### config.mk
export PLATFORM = ihp-sg13g2
export DESIGN_NAME = muldiv_unit_flat
export DESIGN_NICKNAME = d
export VERILOG_FILES = /design/src/rtl/muldiv_unit_if.sv /design/src/rtl/muldiv_unit.sv /design/src/flat_wrapper.sv
export SDC_FILE = /design/constraint.sdc
export NUM_CORES = 1
export LEC_CHECK = 0
export BUFFER_PORTS_ARGS = -buffer_cell sg13g2_buf_1
export CELL_PAD_IN_SITES_DETAIL_PLACEMENT = 0
export CELL_PAD_IN_SITES_GLOBAL_PLACEMENT = 2
export CORE_AREA = 18 18 313 316
export CTS_BUF_LIST = sg13g2_buf_4
export DETAILED_ROUTE_END_ITERATION = 12
export DIE_AREA = 0 0 331 334
export PLACE_DENSITY = 0.91
export SLEW_MARGIN = 20
export SYNTH_ARGS = -nofsm -noshare
export SYNTH_HDL_FRONTEND = slang
export SYNTH_SLANG_ARGS = --single-unit
### constraint.sdc
create_clock -name clk -period 4.5 [get_ports clk]
set_clock_uncertainty 0.1 [all_clocks]
set_input_delay 0.225 -clock clk [delete_from_list [all_inputs] [get_ports clk]]
set_output_delay 0.225 -clock clk [all_outputs]
set_load 0.1 [all_outputs]
### src/rtl/muldiv_unit_if.sv
// Request/response bundle between the control path, register-file read/write ports
// and the iterative RV32M multiply/divide unit.
interface muldiv_unit_if #(
  parameter int W = 32
);
  logic         start;
  logic [2:0]   funct3;
  logic [W-1:0] rs1_val;
  logic [W-1:0] rs2_val;
  logic [4:0]   rd_in;
  logic         busy;
  logic         done;
  logic [W-1:0] result;
  logic [4:0]   rd_out;
  logic         RegWEn_out;

  modport master (
    output start, funct3, rs1_val, rs2_val, rd_in,
    input  busy, done, result, rd_out, RegWEn_out
  );

  modport slave (
    input  start, funct3, rs1_val, rs2_val, rd_in,
    output busy, done, result, rd_out, RegWEn_out
  );
endinterface

### src/rtl/muldiv_unit.sv
// Iterative RV32M multiply/divide unit: 32-step shift-add / restoring divide, then sign fix.
// Optional MULDIV_EARLY_OUT_EN: divide-by-zero and signed overflow skip the CALC phase.
module muldiv_unit #(
  parameter int W = 32
) (
  input  logic         clk,
  input  logic         AReset,
  muldiv_unit_if.slave bus
);

  typedef enum logic [1:0] {IDLE = 2'd0, CALC = 2'd1, FIX = 2'd2, DONE = 2'd3} state_t;

  localparam logic [W-1:0] MIN_NEG = {1'b1, {(W-1){1'b0}}};

  state_t         state_r, state_s;
  logic [5:0]     step_r;
  logic [2:0]     f3_r;
  logic [W-1:0]   a_r, b_r, hi_r, lo_r;
  logic [4:0]     rd_r;
  logic [W-1:0]   result_r;
  logic [4:0]     rd_out_r;
  logic           done_r, wen_r;

  logic           a_sgn_s, b_sgn_s, is_div_s, early_s;
  logic [W-1:0]   a_mag_s, b_mag_s;
  logic [W:0]     sum_s, shift_s, diff_s;
  logic [2*W-1:0] prod_fix_s;
  logic [W-1:0]   quo_fix_s, rem_fix_s, fix_result_s;
  logic           div0_s, ovf_s;

  function automatic logic sgn_a_f(input logic [2:0] f3);
    case (f3)
      3'b001, 3'b010, 3'b100, 3'b110: sgn_a_f = 1'b1;
      default:                        sgn_a_f = 1'b0;
    endcase
  endfunction

  function automatic logic sgn_b_f(input logic [2:0] f3);
    case (f3)
      3'b001, 3'b100, 3'b110: sgn_b_f = 1'b1;
      default:                sgn_b_f = 1'b0;
    endcase
  endfunction

  function automatic logic [W-1:0] mag_f(input logic [W-1:0] v, input logic sgn);
    if (sgn && v[W-1]) mag_f = {W{1'b0}} - v;
    else               mag_f = v;
  endfunction

  assign a_sgn_s  = sgn_a_f(f3_r);
  assign b_sgn_s  = sgn_b_f(f3_r);
  assign is_div_s = f3_r[2];
  assign a_mag_s  = mag_f(a_r, a_sgn_s);
  assign b_mag_s  = mag_f(b_r, b_sgn_s);

  // One shift-add step keeps the 64-bit product in {hi_r, lo_r}, multiplier bits leaving lo_r.
  assign sum_s   = {1'b0, hi_r} + (lo_r[0] ? {1'b0, a_mag_s} : {(W+1){1'b0}});
  // One restoring step: remainder in hi_r, quotient bits shifting into lo_r.
  assign shift_s = {hi_r, lo_r[W-1]};
  assign diff_s  = shift_s - {1'b0, b_mag_s};

`ifdef MULDIV_EARLY_OUT_EN
  assign early_s = bus.funct3[2] &
                   ((bus.rs2_val == {W{1'b0}}) |
                    (((bus.funct3 == 3'b100) | (bus.funct3 == 3'b110)) &
                     (bus.rs1_val == MIN_NEG) & (bus.rs2_val == {W{1'b1}})));
`else
  assign early_s = 1'b0;
`endif

  assign div0_s = is_div_s & (b_r == {W{1'b0}});
  assign ovf_s  = is_div_s & b_sgn_s & (a_r == MIN_NEG) & (b_r == {W{1'b1}});

  // Sign correction and result selection for the FIX cycle.
  always_comb begin
    prod_fix_s   = {hi_r, lo_r};
    quo_fix_s    = lo_r;
    rem_fix_s    = hi_r;
    fix_result_s = {W{1'b0}};
    if ((a_sgn_s & a_r[W-1]) ^ (b_sgn_s & b_r[W-1])) prod_fix_s = {(2*W){1'b0}} - {hi_r, lo_r};
    else                                              prod_fix_s = {hi_r, lo_r};
    if (b_sgn_s && (a_r[W-1] ^ b_r[W-1])) quo_fix_s = {W{1'b0}} - lo_r;
    else                                  quo_fix_s = lo_r;
    if (a_sgn_s && a_r[W-1]) rem_fix_s = {W{1'b0}} - hi_r;
    else                     rem_fix_s = hi_r;
    if (div0_s) begin
      if (f3_r[1]) fix_result_s = a_r;
      else         fix_result_s = {W{1'b1}};
    end else if (ovf_s) begin
      if (f3_r[1]) fix_result_s = {W{1'b0}};
      else         fix_result_s = MIN_NEG;
    end else begin
      case (f3_r)
        3'b000:                 fix_result_s = prod_fix_s[W-1:0];
        3'b001, 3'b010, 3'b011: fix_result_s = prod_fix_s[2*W-1:W];
        3'b100, 3'b101:         fix_result_s = quo_fix_s;
        3'b110, 3'b111:         fix_result_s = rem_fix_s;
        default:                fix_result_s = {W{1'b0}};
      endcase
    end
  end

  // State register.
  always_ff @(posedge clk or negedge AReset) begin
    if (!AReset) state_r <= IDLE;
    else         state_r <= state_s;
  end

  // Next-state decode.
  always_comb begin
    state_s = state_r;
    case (state_r)
      IDLE: begin
        if (bus.start) state_s = early_s ? FIX : CALC;
        else           state_s = IDLE;
      end
      CALC: begin
        if (step_r == 6'd31) state_s = FIX;
        else                 state_s = CALC;
      end
      FIX:     state_s = DONE;
      DONE:    state_s = IDLE;
      default: state_s = IDLE;
    endcase
  end

  // Operand capture, iteration datapath and registered outputs.
  always_ff @(posedge clk or negedge AReset) begin
    if (!AReset) begin
      step_r   <= 6'd0;
      f3_r     <= 3'd0;
      a_r      <= {W{1'b0}};
      b_r      <= {W{1'b0}};
      hi_r     <= {W{1'b0}};
      lo_r     <= {W{1'b0}};
      rd_r     <= 5'd0;
      result_r <= {W{1'b0}};
      rd_out_r <= 5'd0;
      done_r   <= 1'b0;
      wen_r    <= 1'b0;
    end else begin
      case (state_r)
        IDLE: begin
          if (bus.start) begin
            f3_r   <= bus.funct3;
            a_r    <= bus.rs1_val;
            b_r    <= bus.rs2_val;
            rd_r   <= bus.rd_in;
            step_r <= 6'd0;
            hi_r   <= {W{1'b0}};
            lo_r   <= bus.funct3[2] ? mag_f(bus.rs1_val, sgn_a_f(bus.funct3))
                                    : mag_f(bus.rs2_val, sgn_b_f(bus.funct3));
          end
        end
        CALC: begin
          step_r <= step_r + 6'd1;
          if (is_div_s) begin
            if (!diff_s[W]) begin
              hi_r <= diff_s[W-1:0];
              lo_r <= {lo_r[W-2:0], 1'b1};
            end else begin
              hi_r <= shift_s[W-1:0];
              lo_r <= {lo_r[W-2:0], 1'b0};
            end
          end else begin
            hi_r <= sum_s[W:1];
            lo_r <= {sum_s[0], lo_r[W-1:1]};
          end
        end
        FIX: begin
          result_r <= fix_result_s;
          rd_out_r <= rd_r;
          done_r   <= 1'b1;
          wen_r    <= (rd_r != 5'd0);
        end
        DONE: begin
          done_r <= 1'b0;
          wen_r  <= 1'b0;
        end
        default: begin
          done_r <= 1'b0;
          wen_r  <= 1'b0;
        end
      endcase
    end
  end

  assign bus.busy       = (state_r != IDLE);
  assign bus.done       = done_r;
  assign bus.result     = result_r;
  assign bus.rd_out     = rd_out_r;
  assign bus.RegWEn_out = wen_r;

endmodule

### src/flat_wrapper.sv
// flat-port wrapper written by rule: the top's interface ports become plain ports
module muldiv_unit_flat 
#(
  parameter int W = 32
)
  (clk, AReset, bus_start, bus_funct3, bus_rs1_val, bus_rs2_val, bus_rd_in, bus_busy, bus_done, bus_result, bus_rd_out, bus_RegWEn_out);
  muldiv_unit_if #(.W(W)) bus_i ();
  input  logic clk;
  input  logic AReset;
  input wire logic [$bits(bus_i.start)-1:0] bus_start;
  input wire logic [$bits(bus_i.funct3)-1:0] bus_funct3;
  input wire logic [$bits(bus_i.rs1_val)-1:0] bus_rs1_val;
  input wire logic [$bits(bus_i.rs2_val)-1:0] bus_rs2_val;
  input wire logic [$bits(bus_i.rd_in)-1:0] bus_rd_in;
  output wire logic [$bits(bus_i.busy)-1:0] bus_busy;
  output wire logic [$bits(bus_i.done)-1:0] bus_done;
  output wire logic [$bits(bus_i.result)-1:0] bus_result;
  output wire logic [$bits(bus_i.rd_out)-1:0] bus_rd_out;
  output wire logic [$bits(bus_i.RegWEn_out)-1:0] bus_RegWEn_out;
  assign bus_i.start = bus_start;
  assign bus_i.funct3 = bus_funct3;
  assign bus_i.rs1_val = bus_rs1_val;
  assign bus_i.rs2_val = bus_rs2_val;
  assign bus_i.rd_in = bus_rd_in;
  assign bus_busy = bus_i.busy;
  assign bus_done = bus_i.done;
  assign bus_result = bus_i.result;
  assign bus_rd_out = bus_i.rd_out;
  assign bus_RegWEn_out = bus_i.RegWEn_out;
  muldiv_unit #(.W(W)) u_core (.clk(clk), .AReset(AReset), .bus(bus_i));
endmodule
; ---- Word level (Yosys, flattened, before mapping)
; Cells that the tools add are included.
[totals]
reg_bits = 183
latch_bits = 0
ram_bits = 0
romBits = 0
elab_cells = 106
n_memories = 0
[classes]
addsub = 10
multipliers = 0
n_div = 0
magnitude_cmp = 0
n_eq_ne = 18
shift = 0
mux = 37
bitwise_logic = 8
reduce_logical = 21
[ops]
columns = cell, n
row1 = $mux W32, 17
row2 = $sub A1 B32 Y32 const A, 6
row3 = $pmux W32 S2, 2
row4 = $pmux W32 S4, 1
row5 = $eq A32 B32 Y1 const B, 2
row6 = $mux W64, 1
row7 = $sub A1 B64 Y64 const A, 1
row8 = $add A32 B33 Y33, 1
row9 = $sub A33 B32 Y33, 1
row10 = $logic_not A32 Y1, 1
row11 = $eq A3 B3 Y1 const B, 6
row12 = $pmux W6 S2, 1
row13 = $mux W1, 10
row14 = $eq A3 B2 Y1 const B, 3
row15 = $reduce_or A3 Y1, 3
row16 = $pmux W2 S4, 1
row17 = $reduce_or A4 Y1, 2
row18 = $add A6 B1 Y6 const B, 1
row19 = $and A1 B1 Y1, 6
row20 = $eq A3 B1 Y1 const B, 2
row21 = $eq A6 B5 Y1 const B, 1
row22 = $mux W6, 1
row23 = $reduce_bool A2 Y1, 3
row24 = $logic_and A1 B1 Y1, 5
row25 = 11 further kinds, 16

; ---- Logic depth before layout (Yosys ltp)
; Gate-level depths: netlist of run 1.
[logic_depth]
ltp_word = 10
mapped_depth = 30
mapped_depth_nobuf = 21

; ---- Worst setup path after synthesis of run 1
; OpenSTA, ideal clock, no wires.
[synth_path]
path_kind = register to register
start = reg u_core.b_r[2]
end = reg u_core.hi_r[9]
setup_ps = 128
arrival_ps = 3173
setup_slack_ps = 1099
path_stages_with_launch = 30
n_path_buf = 8
period_less_slack_ps = 3401
path_cell_list = dfrbpq_1 -> buf_8 -> or4_1 -> buf_1 -> or3_1 -> buf_4 -> o21ai_1 -> a22oi_1 -> buf_2 -> a221oi_1 -> nor3_1 -> a221oi_1 -> nand3_1 -> or3_2 -> a221oi_1 -> buf_4 -> or3_1 -> o21ai_1 -> buf_2 -> a221oi_1 -> nor3_2 -> a22oi_1 -> nand4_1 -> nand3_1 -> xnor2_1 -> buf_4 -> buf_8 -> nand3b_1 -> xnor2_1 -> o21ai_1
[synth_between]
elab_chain_cells = 6
[synth_rtl]
columns = element, line_no
row1 = from (decl), muldiv_unit.sv:18  ; logic [W-1:0] a_r, b_r, hi_r, lo_r;
row2 = from (signal assigned), muldiv_unit.sv:133  ; b_r <= {W{1'b0}};
row3 = from (signal assigned), muldiv_unit.sv:147  ; b_r <= bus.rs2_val;
row4 = $sub A1 B32 Y32, muldiv_unit.sv:46  ; if (sgn && v[W-1]) mag_f = {W{1'b0}} - v;
row5 = $mux W32 *, muldiv_unit.sv:46
row6 = $sub A33 B32 Y33 *, muldiv_unit.sv:60  ; assign diff_s = shift_s - {1'b0, b_mag_s};
row7 = $mux W32 *, muldiv_unit.sv:158  ; if (!diff_s[W]) begin
row8 = $mux W32 *, muldiv_unit.sv:157  ; if (is_div_s) begin
row9 = $pmux W32 S2 *, muldiv_unit.sv:142  ; case (state_r)
row10 = to (signal assigned), muldiv_unit.sv:150  ; hi_r <= {W{1'b0}};
row11 = to (signal assigned), muldiv_unit.sv:159  ; hi_r <= diff_s[W-1:0];
row12 = to (signal assigned), muldiv_unit.sv:162  ; hi_r <= shift_s[W-1:0];
row13 = to (decl), muldiv_unit.sv:18
; Every way passes the cells marked *; elsewhere a longest branch is shown, timed or not.
; A chain may end at the register's enable or synchronous reset.

; ---- Final worst setup path of run 1
[layout_path]
start = reg u_core.lo_r[1]
end = reg u_core.result_r[29] (netlist: u_core.bus.result[29])
[layout_between]
elab_chain_cells = 5
elab_cells_between_ends = 7
classes_between = 2 x add/sub / 5 x mux
[layout_rtl]
columns = element, line_no
row1 = from (decl), muldiv_unit.sv:18
row2 = from (signal assigned), muldiv_unit.sv:135  ; lo_r <= {W{1'b0}};
row3 = from (signal assigned), muldiv_unit.sv:151  ; lo_r <= bus.funct3[2] ? mag_f(bus.rs1_val, sgn_a_f(bus.funct3))
row4 = from (signal assigned), muldiv_unit.sv:160  ; lo_r <= {lo_r[W-2:0], 1'b1};
row5 = $sub A1 B64 Y64 or $sub A1 B32 Y32 (tied branches), "muldiv_unit.sv:80, muldiv_unit.sv:82"
row6 = $mux W64 or $mux W32 (tied branches), "muldiv_unit.sv:80, muldiv_unit.sv:82"
row7 = $pmux W32 S4 *, muldiv_unit.sv:93  ; case (f3_r)
row8 = $mux W32 *, muldiv_unit.sv:89  ; end else if (ovf_s) begin
row9 = $mux W32 *, muldiv_unit.sv:86  ; if (div0_s) begin
row10 = to (signal assigned), muldiv_unit.sv:137  ; result_r <= {W{1'b0}};
row11 = to (signal assigned), muldiv_unit.sv:171  ; result_r <= fix_result_s;
row12 = to (decl), muldiv_unit.sv:20  ; logic [W-1:0] result_r;
; Marks and branches as above.

==> flow_summary.yaml, run 1 <==
outcome:
  status: "complete, but fails checks"
  violations: "fanout limit"
yosys:
  netlist_instances: 2770
  synth_xor_area_frac: 0.114
  synth.most_common_cell: "o21ai_1"
  yosysUniqueCellTypes: 37
  synth_top_area_cell: "dfrbpq_1"
  synth_top_area_frac: 0.261
  synth.area.mux_share: 0.0422
  syn-num-nets: 2845
  synth_compound_area_frac: 0.212
  synthTopCellsByArea: "dfrbpq_1 26%, o21ai_1 8.8%, xnor2_1 8.2%"
  yosys_warnings: 1
  synth-main-ff-cell: "dfrbpq_1"
  synthTopCellsByCount: "333 x o21ai_1, 285 x nand2_1, 280 x buf_1"
  synth-simple-area-share: 0.260
  syn_avg_cell_area_um2: 12.4
  yosysSeqAreaShare: 0.261
  synth_comb_area_leader: "simple AND/OR/NAND/NOR gates"
  ys_seq_elements: 183
  syn_area_mm2: 0.0344
min_path:
  holdPathStages: 2
  whs_endpoint: "u_core.bus.result[25]$_DFFE_PN0P_"
  hold_start: "u_core.bus.result[25]$_DFFE_PN0P_"
  hold_path.class: "register to register"
flow_run:
  drv_cap: 0
placed_design:
  hpwl_um: 83200
  io_buffers: 114
  gp_congestion: 0.573
  dp_slack_ns: 0.174
  placed_area_mm2: 0.0338
worst_setup_path:
  cp_num_buf_inv: 1
  critPathCaptureType: "register"
  slowest_stage: "nor3_2"
  arrival_ns: 4.44
  worstSetupPathType: "register to register"
  r2r_cells: 20
  worst_path_dominant_cell_family: "simple AND/OR/NAND/NOR gates"
  reg2reg_slack_ns: 0.25
  crit_fanout: 8
  critPathLaunchType: "register"
  path_cells: "nor4_2 > and4_1 > and4_1 > nand4_1 > nor4_2 > and4_1 > nand2b_2 > nor3_2 > nand2b_2 > or2_1 > nor3_2 > nand2b_2 > or4_1 > nor3_2 > buf_1 > a21oi_1 > xnor2_1 > o21ai_1 > a22oi_1 > o21ai_1"
  rr_startpoint: "u_core.lo_r[1]$_DFFE_PN0P_"
  slowest_delay_ns: 0.34
  rr_endpoint: "u_core.bus.result[29]$_DFFE_PN0P_"
  critPathRequiredTime_ns: 4.70
die:
  die_w_um: 331
  n_tap_cell: 0
  start_util: 0.396
  rows: 78
  die_h_um: 334
  dieArea_mm2: 0.111
  core_area_mm2: 0.0869
  boundaryPins: 115
global_route:
  grt_max_degree: 17
  antenna_found_initial: 0
  grt_pass1_vias: 19100
  grt-ovfl-total: 0
  grtUsageTotal: 0.114
  grt_pass1_wl_um: 144000
finish:
  syn_to_final_growth_pct: 4.21
  fin_area_mm2: 0.0358
  fin_nets: 2966
  final_layout_size_suffix_gt1_frac: 0.0324
  antenna_cells: 0
clock_tree:
  path_clk_slew_ns: 0.04
  clk_path_buf_depth: 3
  cts.sinks: 183
  cts_tree: "done"
  h-tree-depth: 5
  worstSkewPairLatency_ns: 0.43
  cts-root-buf: "buf_4"
  numCtsBuffers: 49
timing:
  drv_fanout: 1
  rsz0062_at_grt: "no"
  report.final.slew_viol_count: 0
  tightest_slew_ns: 0.755
  min_period_over_period: 0.943
  finalSetupTns_ns: 0
  fmax_mhz: 236
  fin_ws_ns: 0.254
  min_period_ns: 4.25
  hold_viol: 0
  setup_viol: 0
  max_slew_margin: 0.699
power:
  irDropWorstVdd_v: 0.00407
  leakagePower_nw: 3320
  p_per_area_mw_per_mm2: 88.9
route:
  first_pass_iters: 6
  wire_per_inst_um: 34.1
  initialDrtViolationCount: 1610
  routed_wl_um: 98900
  ant_nets: 0
  via_per_inst: 7.04
  remaining_drc_errors: 0
  vias: 20400
[per-layer routing]
layer	wire [µm]	part of all wire	global-route usage	up-vias
Metal3	42200	0.43	0.178	1081
Metal2	48200	0.49	0.276	9535
Metal4	8120	0.082	0.0110	30
Metal5	407	0.0041	0	-
Metal1	-	-	-	9767
[worst max-delay path by stage]
stage / startpoint / endpoint / slack [ns] / depth (start not counted)
floorplan: u_core.b_r[2]$_DFFE_PN0P_ / u_core.hi_r[9]$_DFFE_PN0P_ / 1.10 / 29
global placement: u_core.lo_r[1]$_DFFE_PN0P_ / u_core.bus.result[14]$_DFFE_PN0P_ / 0.31 / 22
detailed placement: u_core.lo_r[1]$_DFFE_PN0P_ / u_core.bus.result[29]$_DFFE_PN0P_ / 0.17 / 20
CTS: u_core.lo_r[2]$_DFFE_PN0P_ / u_core.bus.result[29]$_DFFE_PN0P_ / 0.15 / 20
global route: u_core.b_r[3]$_DFFE_PN0P_ / u_core.hi_r[9]$_DFFE_PN0P_ / 0.04 / 26
finish: u_core.lo_r[1]$_DFFE_PN0P_ / u_core.bus.result[29]$_DFFE_PN0P_ / 0.25 / 20
[report_power, final]
| group | switching, W | internal (W) |
|---|---|---|
| clock network | 0.000413 | 0.000405 |
| registers | 0 | 0.00217 |
| logic | 0.000113 | 0.0000835 |
[flip-flops by register name, summed over array words and instances (netlist names), 5 cells and up]
register	count
u_core.a_r	32
u_core.b_r	32
u_core.bus.rd_out	5
u_core.bus.result	32
u_core.hi_r	32
u_core.lo_r	32
u_core.rd_r	5
u_core.step_r	6
[worst reg2reg max path, stage by stage, from the launching register on]
cell and delay [ns]:
dfrbpq_1 0.27, nor4_2 0.28, and4_1 0.27, and4_1 0.26, nand4_1 0.29, nor4_2 0.23, and4_1 0.25, nand2b_2 0.09
nor3_2 0.12, nand2b_2 0.07, or2_1 0.16, nor3_2 0.13, nand2b_2 0.12, or4_1 0.24, nor3_2 0.34, buf_1 0.26
a21oi_1 0.12, xnor2_1 0.17, o21ai_1 0.13, a22oi_1 0.12, o21ai_1 0.11
[cells by family after synthesis]
| family | count (synthesis) |
|---|---|
| AO/OA/AOI/OAI | 735 |
| XOR/XNOR | 269 |
| buffers and inverters | 482 |
| flip-flops | 183 |
| multiplexers | 80 |
| AND/OR/NAND/NOR | 1021 |
[through the flow]
step	cells	util	total power [W]	hold WS [ns]
floorplan	2770	-	0.00227	0.170
detailed placement	2759	0.389	0.00235	0.179
global placement	2759	0.389	0.00235	0.174
CTS	2890	0.412	0.00318	0.184
global route	2898	0.412	0.00326	0.154
finish	2898	0.412	0.00318	0.187
[area by class of cell]
class	instances	area, µm²
Multi-Input combinational cell	2105	21600
Fill cell	5598	51100
Sequential cell	183	8960
Inverter	97	530
Clock inverter	9	49.0
Timing Repair Buffer	455	4000
Clock buffer	49	711
[repair_timing]
item	in CTS	in global routing
endpoints found under the setup margin	0	40
setup buffers	0	8
resized for setup	0	1
hold buffers	73	0
endpoints found under the hold margin	76	0
[layout by cell type, fill, tap and decap left out, types with 37 or more instances in the layout]
master         instances
a21oi_1              221
nand2_1              285
buf_4                 49
a221oi_1              59
dlygate4sd3_1         73
nand3_1               78
and2_1                45
nand2b_1              46
nor3_1                77
xnor2_1              194
a22oi_1               83
mux2_1                80
nand4_1               41
o21ai_1              333
or2_1                 40
inv_1                105
a21o_1                37
dfrbpq_1             183
buf_1                376
xor2_1                75
nor2_1               256
(Power assumes the default switching activity.)
==> inputs of run 2 (changes only) <==
Settings changed: CORE_AREA 18 18 313 316 to 18 18 302 305, DIE_AREA 0 0 331 334 to 0 0 320 323, PLACE_DENSITY 0.91 to 0.95.
Clock period 4.5 ns to 5.2 ns, I/O delays scaled along.
==> flow_summary.yaml, run 2 (synthesis results as in run 1) <==
clock_tree:
  numCtsBuffers: 49
  worstSkewPairLatency_ns: 0.43
  cts.sinks: 183
  hold_buffers: 68
  cts_setup_buffers: 0
  cts-root-buf: "buf_4"
  path_clk_slew_ns: 0.06
  clk_path_buf_depth: 3
  cts_tree: "done"
  cts_resized: 0
  h-tree-depth: 5
route:
  via_per_inst: 7.08
  vias: 20400
  wire_per_inst_um: 34.0
  remaining_drc_errors: 0
  first_pass_iters: 7
  initialDrtViolationCount: 1721
  ant_nets: 0
  routed_wl_um: 97800
power:
  clkPwrFrac: 0.261
  netSwitchingFraction: 0.168
  irDropWorstVdd_v: 0.00181
  leakagePower_nw: 2950
  intPower_w: 0.00230
  p_seq_frac: 0.678
  power_frac_comb: 0.061
  p_per_area_mw_per_mm2: 77.7
  p_sw_w: 0.000465
min_path:
  hold_path.class: "input pin to register"
timing:
  report.final.slew_viol_count: 0
  tightest_slew_ns: 0.704
  min_period_over_period: 0.858
  fin_ws_ns: 0.740
  hold_ws_ns: 0.0491
  hold_viol: 0
  finalSetupTns_ns: 0
  setup_viol: 0
  max_slew_margin: 0.719
  fmax_mhz: 224
  drv_fanout: 1
  min_period_ns: 4.46
  rsz0062_at_grt: "no"
worst_setup_path:
  critPathRequiredTime_ns: 5.41
  arrival_ns: 4.67
  critPathLaunchType: "register"
  slowest_stage: "xnor2_1"
  worst_path_dominant_cell_family: "simple AND/OR/NAND/NOR gates"
  slowest_delay_ns: 0.33
  critPathCaptureType: "register"
  crit_fanout: 8
  worstSetupPathType: "register to register"
  cp_common_cell: "buf_1"
  cp_num_buf_inv: 5
die:
  dieArea_mm2: 0.103
  start_util: 0.428
  boundaryPins: 115
  rows: 75
  n_tap_cell: 0
  die_h_um: 323
  die_w_um: 320
  core_area_mm2: 0.0804
finish:
  fin_nets: 2942
  mostFrequentLayoutCells: "363 x buf_1, 333 x o21ai_1, 285 x nand2_1"
  final_layout_size_suffix_gt1_frac: 0.0303
  fillers: 5040
  antenna_cells: 0
  syn_to_final_growth_pct: 3.43
  stdcell_count: 2874
  final_common_cell: "buf_1"
global_route:
  grt_pass1_wl_um: 144000
  grt_max_degree: 17
  grt-ovfl-total: 0
  grt_pass1_vias: 19200
  grtUsageTotal: 0.122
  antenna_found_initial: 0
placed_design:
  io_buffers: 114
  dp_slack_ns: 0.825
  hpwl_um: 81500
  gp_congestion: 0.570
  dp.cells: 2748
outcome:
  violations: "fanout limit"
  status: "complete, but fails checks"
flow_run:
  drv_cap: 0
## run 2: path summary, 6_finish.rpt
check	startpoint	endpoint	slack (ns)	depth (start not counted)
worst max-delay path	u_core.b_r[31]$_DFFE_PN0P_	u_core.hi_r[1]$_DFFE_PN0P_	0.74	25
worst min-delay path	bus_rs1_val[13]	u_core.a_r[13]$_DFFE_PN0P_	0.05	2
worst max register to register	u_core.b_r[31]$_DFFE_PN0P_	u_core.hi_r[1]$_DFFE_PN0P_	0.74	25
max in group asynchronous	AReset	u_core.b_r[25]$_DFFE_PN0P_	3.64	7
worst min register to register	u_core.bus.result[25]$_DFFE_PN0P_	u_core.bus.result[25]$_DFFE_PN0P_	0.19	2
min in group asynchronous	AReset	u_core.lo_r[26]$_DFFE_PN0P_	0.12	2
## run 2: routing by layer
metal   routed length, µm  vias up  track usage
Metal5                749        -      0.00215
Metal1                  -     9715            -
Metal4               8940       41      0.00975
Metal3              40600     1118        0.180
Metal2              47500     9487        0.313
## run 2: stage by stage
| step | power [W] | cell area [µm²] | util |
|---|---|---|---|
| floorplan | 0.00197 | 34400 | - |
| global placement | 0.00203 | 33700 | 0.419 |
| detailed placement | 0.00203 | 33700 | 0.419 |
| CTS | 0.00276 | 35600 | 0.442 |
| global route | 0.00283 | 35600 | 0.442 |
| finish | 0.00276 | 35600 | 0.442 |
## run 2: power groups by stage
stage | clock (W) | sequential, W | combinational, W
after floorplan | 0 | 0.00190 | 0.0000642
after global routing | 0.000777 | 0.00187 | 0.000181
after CTS | 0.000715 | 0.00187 | 0.000166
after detailed placement | 0 | 0.00190 | 0.000135
after global placement | 0 | 0.00190 | 0.000133
final | 0.000721 | 0.00187 | 0.000169
## run 2: area by class of cell
class	instances	area, µm²	share of cell area
Inverter	97	530	0.0149
Timing Repair Buffer	431	3740	0.105
Multi-Input combinational cell	2105	21600	0.606
Sequential cell	183	8960	0.252
Clock inverter	9	49.0	0.00138
Clock buffer	49	711	0.0200
## run 2: worst register-to-register path, delay by kind of cell (launching register included)
kind	cells	stage delay, ns
XOR/XNOR	4	0.87
AND/OR/NAND/NOR	10	1.29
buffers and inverters	5	1.00
flip-flops	1	0.26
AO/OA/AOI/OAI	6	0.83
==> inputs of run 3 (changes only) <==
Settings changed: ABC_AREA set to 0, CORE_AREA 18 18 302 305 to 18 18 313 316, DIE_AREA 0 0 320 323 to 0 0 331 334, PLACE_DENSITY 0.95 to 0.91.
Clock period 5.2 ns to 4.7 ns, I/O delays scaled along.
==> flow_summary.yaml, run 3 (synthesis results as in run 1) <==
outcome:
  status: "complete, but fails checks"
  violations: "fanout limit"
global_route:
  grtUsageTotal: 0.112
  antenna_found_initial: 0
  grt-ovfl-total: 0
  grt_max_degree: 17
  grt_pass1_vias: 18800
  grt_pass1_wl_um: 142000
die:
  start_util: 0.396
  rows: 78
  n_tap_cell: 0
  dieArea_mm2: 0.111
  core_area_mm2: 0.0869
  die_w_um: 331
  boundaryPins: 115
  die_h_um: 334
min_path:
  hold_start: "bus_rs1_val[11]"
  holdPathStages: 2
  whs_endpoint: "u_core.a_r[11]$_DFFE_PN0P_"
  hold_path.class: "input pin to register"
route:
  ant_nets: 0
  via_per_inst: 7.01
  first_pass_iters: 5
  routed_wl_um: 97900
  vias: 20200
  initialDrtViolationCount: 1760
  remaining_drc_errors: 0
  wire_per_inst_um: 34.0
timing:
  report.final.slew_viol_count: 0
  hold_viol: 0
  drv_fanout: 1
  fmax_mhz: 226
  hold_ws_ns: 0.0518
  rsz0062_at_grt: "no"
  min_period_ns: 4.43
  max_slew_margin: 0.752
  setup_viol: 0
  finalSetupTns_ns: 0
  min_period_over_period: 0.942
  tightest_slew_ns: 0.621
finish:
  final_common_cell: "buf_1"
  final_layout_size_suffix_gt1_frac: 0.0323
  antenna_cells: 0
  syn_to_final_growth_pct: 3.69
  fin_nets: 2950
  mostFrequentLayoutCells: "363 x buf_1, 333 x o21ai_1, 285 x nand2_1"
clock_tree:
  cts_tree: "done"
  clk_path_buf_depth: 3
  h-tree-depth: 5
  cts-root-buf: "buf_4"
  cts.sinks: 183
  worstSkewPairLatency_ns: 0.42
  path_clk_slew_ns: 0.05
  cts_resized: 0
  numCtsBuffers: 49
placed_design:
  io_buffers: 114
  gp_congestion: 0.578
  hpwl_um: 82200
worst_setup_path:
  cp_num_buf_inv: 1
  critPathCaptureType: "register"
  slowest_delay_ns: 0.50
  worstSetupPathType: "register to register"
  arrival_ns: 4.61
  critPathRequiredTime_ns: 4.88
  reg2reg_slack_ns: 0.27
  crit_fanout: 8
  worst_path_dominant_cell_family: "simple AND/OR/NAND/NOR gates"
  path_cells: "nor4_2 > and4_1 > and4_1 > nand4_1 > nor4_2 > and4_1 > nand2b_2 > nor3_2 > nand2b_2 > or2_1 > nor3_2 > nand2b_2 > or4_1 > nor3_1 > buf_1 > a21oi_1 > xnor2_1 > o21ai_1 > a22oi_1 > o21ai_1"
  critPathLaunchType: "register"
  r2r_cells: 20
  rr_startpoint: "u_core.lo_r[1]$_DFFE_PN0P_"
  rr_endpoint: "u_core.bus.result[29]$_DFFE_PN0P_"
  slowest_stage: "nor3_1"
flow_run:
  drv_cap: 0
power:
  p_per_area_mw_per_mm2: 85.8
  irDropWorstVdd_v: 0.00372
  finalPower_w: 0.00306
  leakagePower_nw: 3330
run 3: how the worst max path moves through the flow:
stage	slack, ns	start	cells past startpoint	to
after floorplan	1.30	u_core.b_r[2]$_DFFE_PN0P_	29	u_core.hi_r[9]$_DFFE_PN0P_
after detailed placement	0.44	u_core.lo_r[1]$_DFFE_PN0P_	20	u_core.bus.result[29]$_DFFE_PN0P_
final	0.27	u_core.lo_r[1]$_DFFE_PN0P_	20	u_core.bus.result[29]$_DFFE_PN0P_
after global routing	0.03	u_core.lo_r[1]$_DFFE_PN0P_	20	u_core.bus.result[22]$_DFFE_PN0P_
after CTS	0.40	u_core.lo_r[1]$_DFFE_PN0P_	20	u_core.bus.result[29]$_DFFE_PN0P_
after global placement	0.55	u_core.lo_r[1]$_DFFE_PN0P_	22	u_core.bus.result[14]$_DFFE_PN0P_
run 3: final cells by class:
type | instances | area [µm²]
Fill cell | 5611 | 51200
Multi-Input combinational cell | 2105 | 21600
Sequential cell | 183 | 8960
Timing Repair Buffer | 439 | 3830
Clock buffer | 49 | 711
Inverter | 97 | 530
Clock inverter | 9 | 49.0
run 3: what timing repair did:
item	CTS	global route
hold endpoints to repair	67	3
setup buffers	0	2
setup endpoints to repair	0	1
hold buffers	67	3
run 3: power breakdown:
group / total, W / internal (W) / switching [W]
Clock: 0.000802 / 0.000388 / 0.000411
Combinational: 0.000186 / 0.0000784 / 0.000107
Sequential: 0.00207 / 0.00207 / 0
run 3: metrics by stage:
step / cells / utilization / worst slack (ns) / area (µm²)
2_1_floorplan: 2770 / - / 1.30 / 34400
3_3_place_gp: 2752 / 0.388 / 0.546 / 33700
3_5_place_dp: 2752 / 0.388 / 0.444 / 33700
4_1_cts: 2877 / 0.410 / 0.405 / 35600
5_1_grt: 2882 / 0.410 / 0.0348 / 35700
6_report: 2882 / 0.410 / 0.273 / 35700
run 3: routing by layer:
layer   vias up  track usage  wire (µm)
Metal2     9475        0.279      48800
Metal5        -            0        176
Metal4       38      0.00556       6930
Metal3      954        0.173      42000
Metal1     9736            -          -
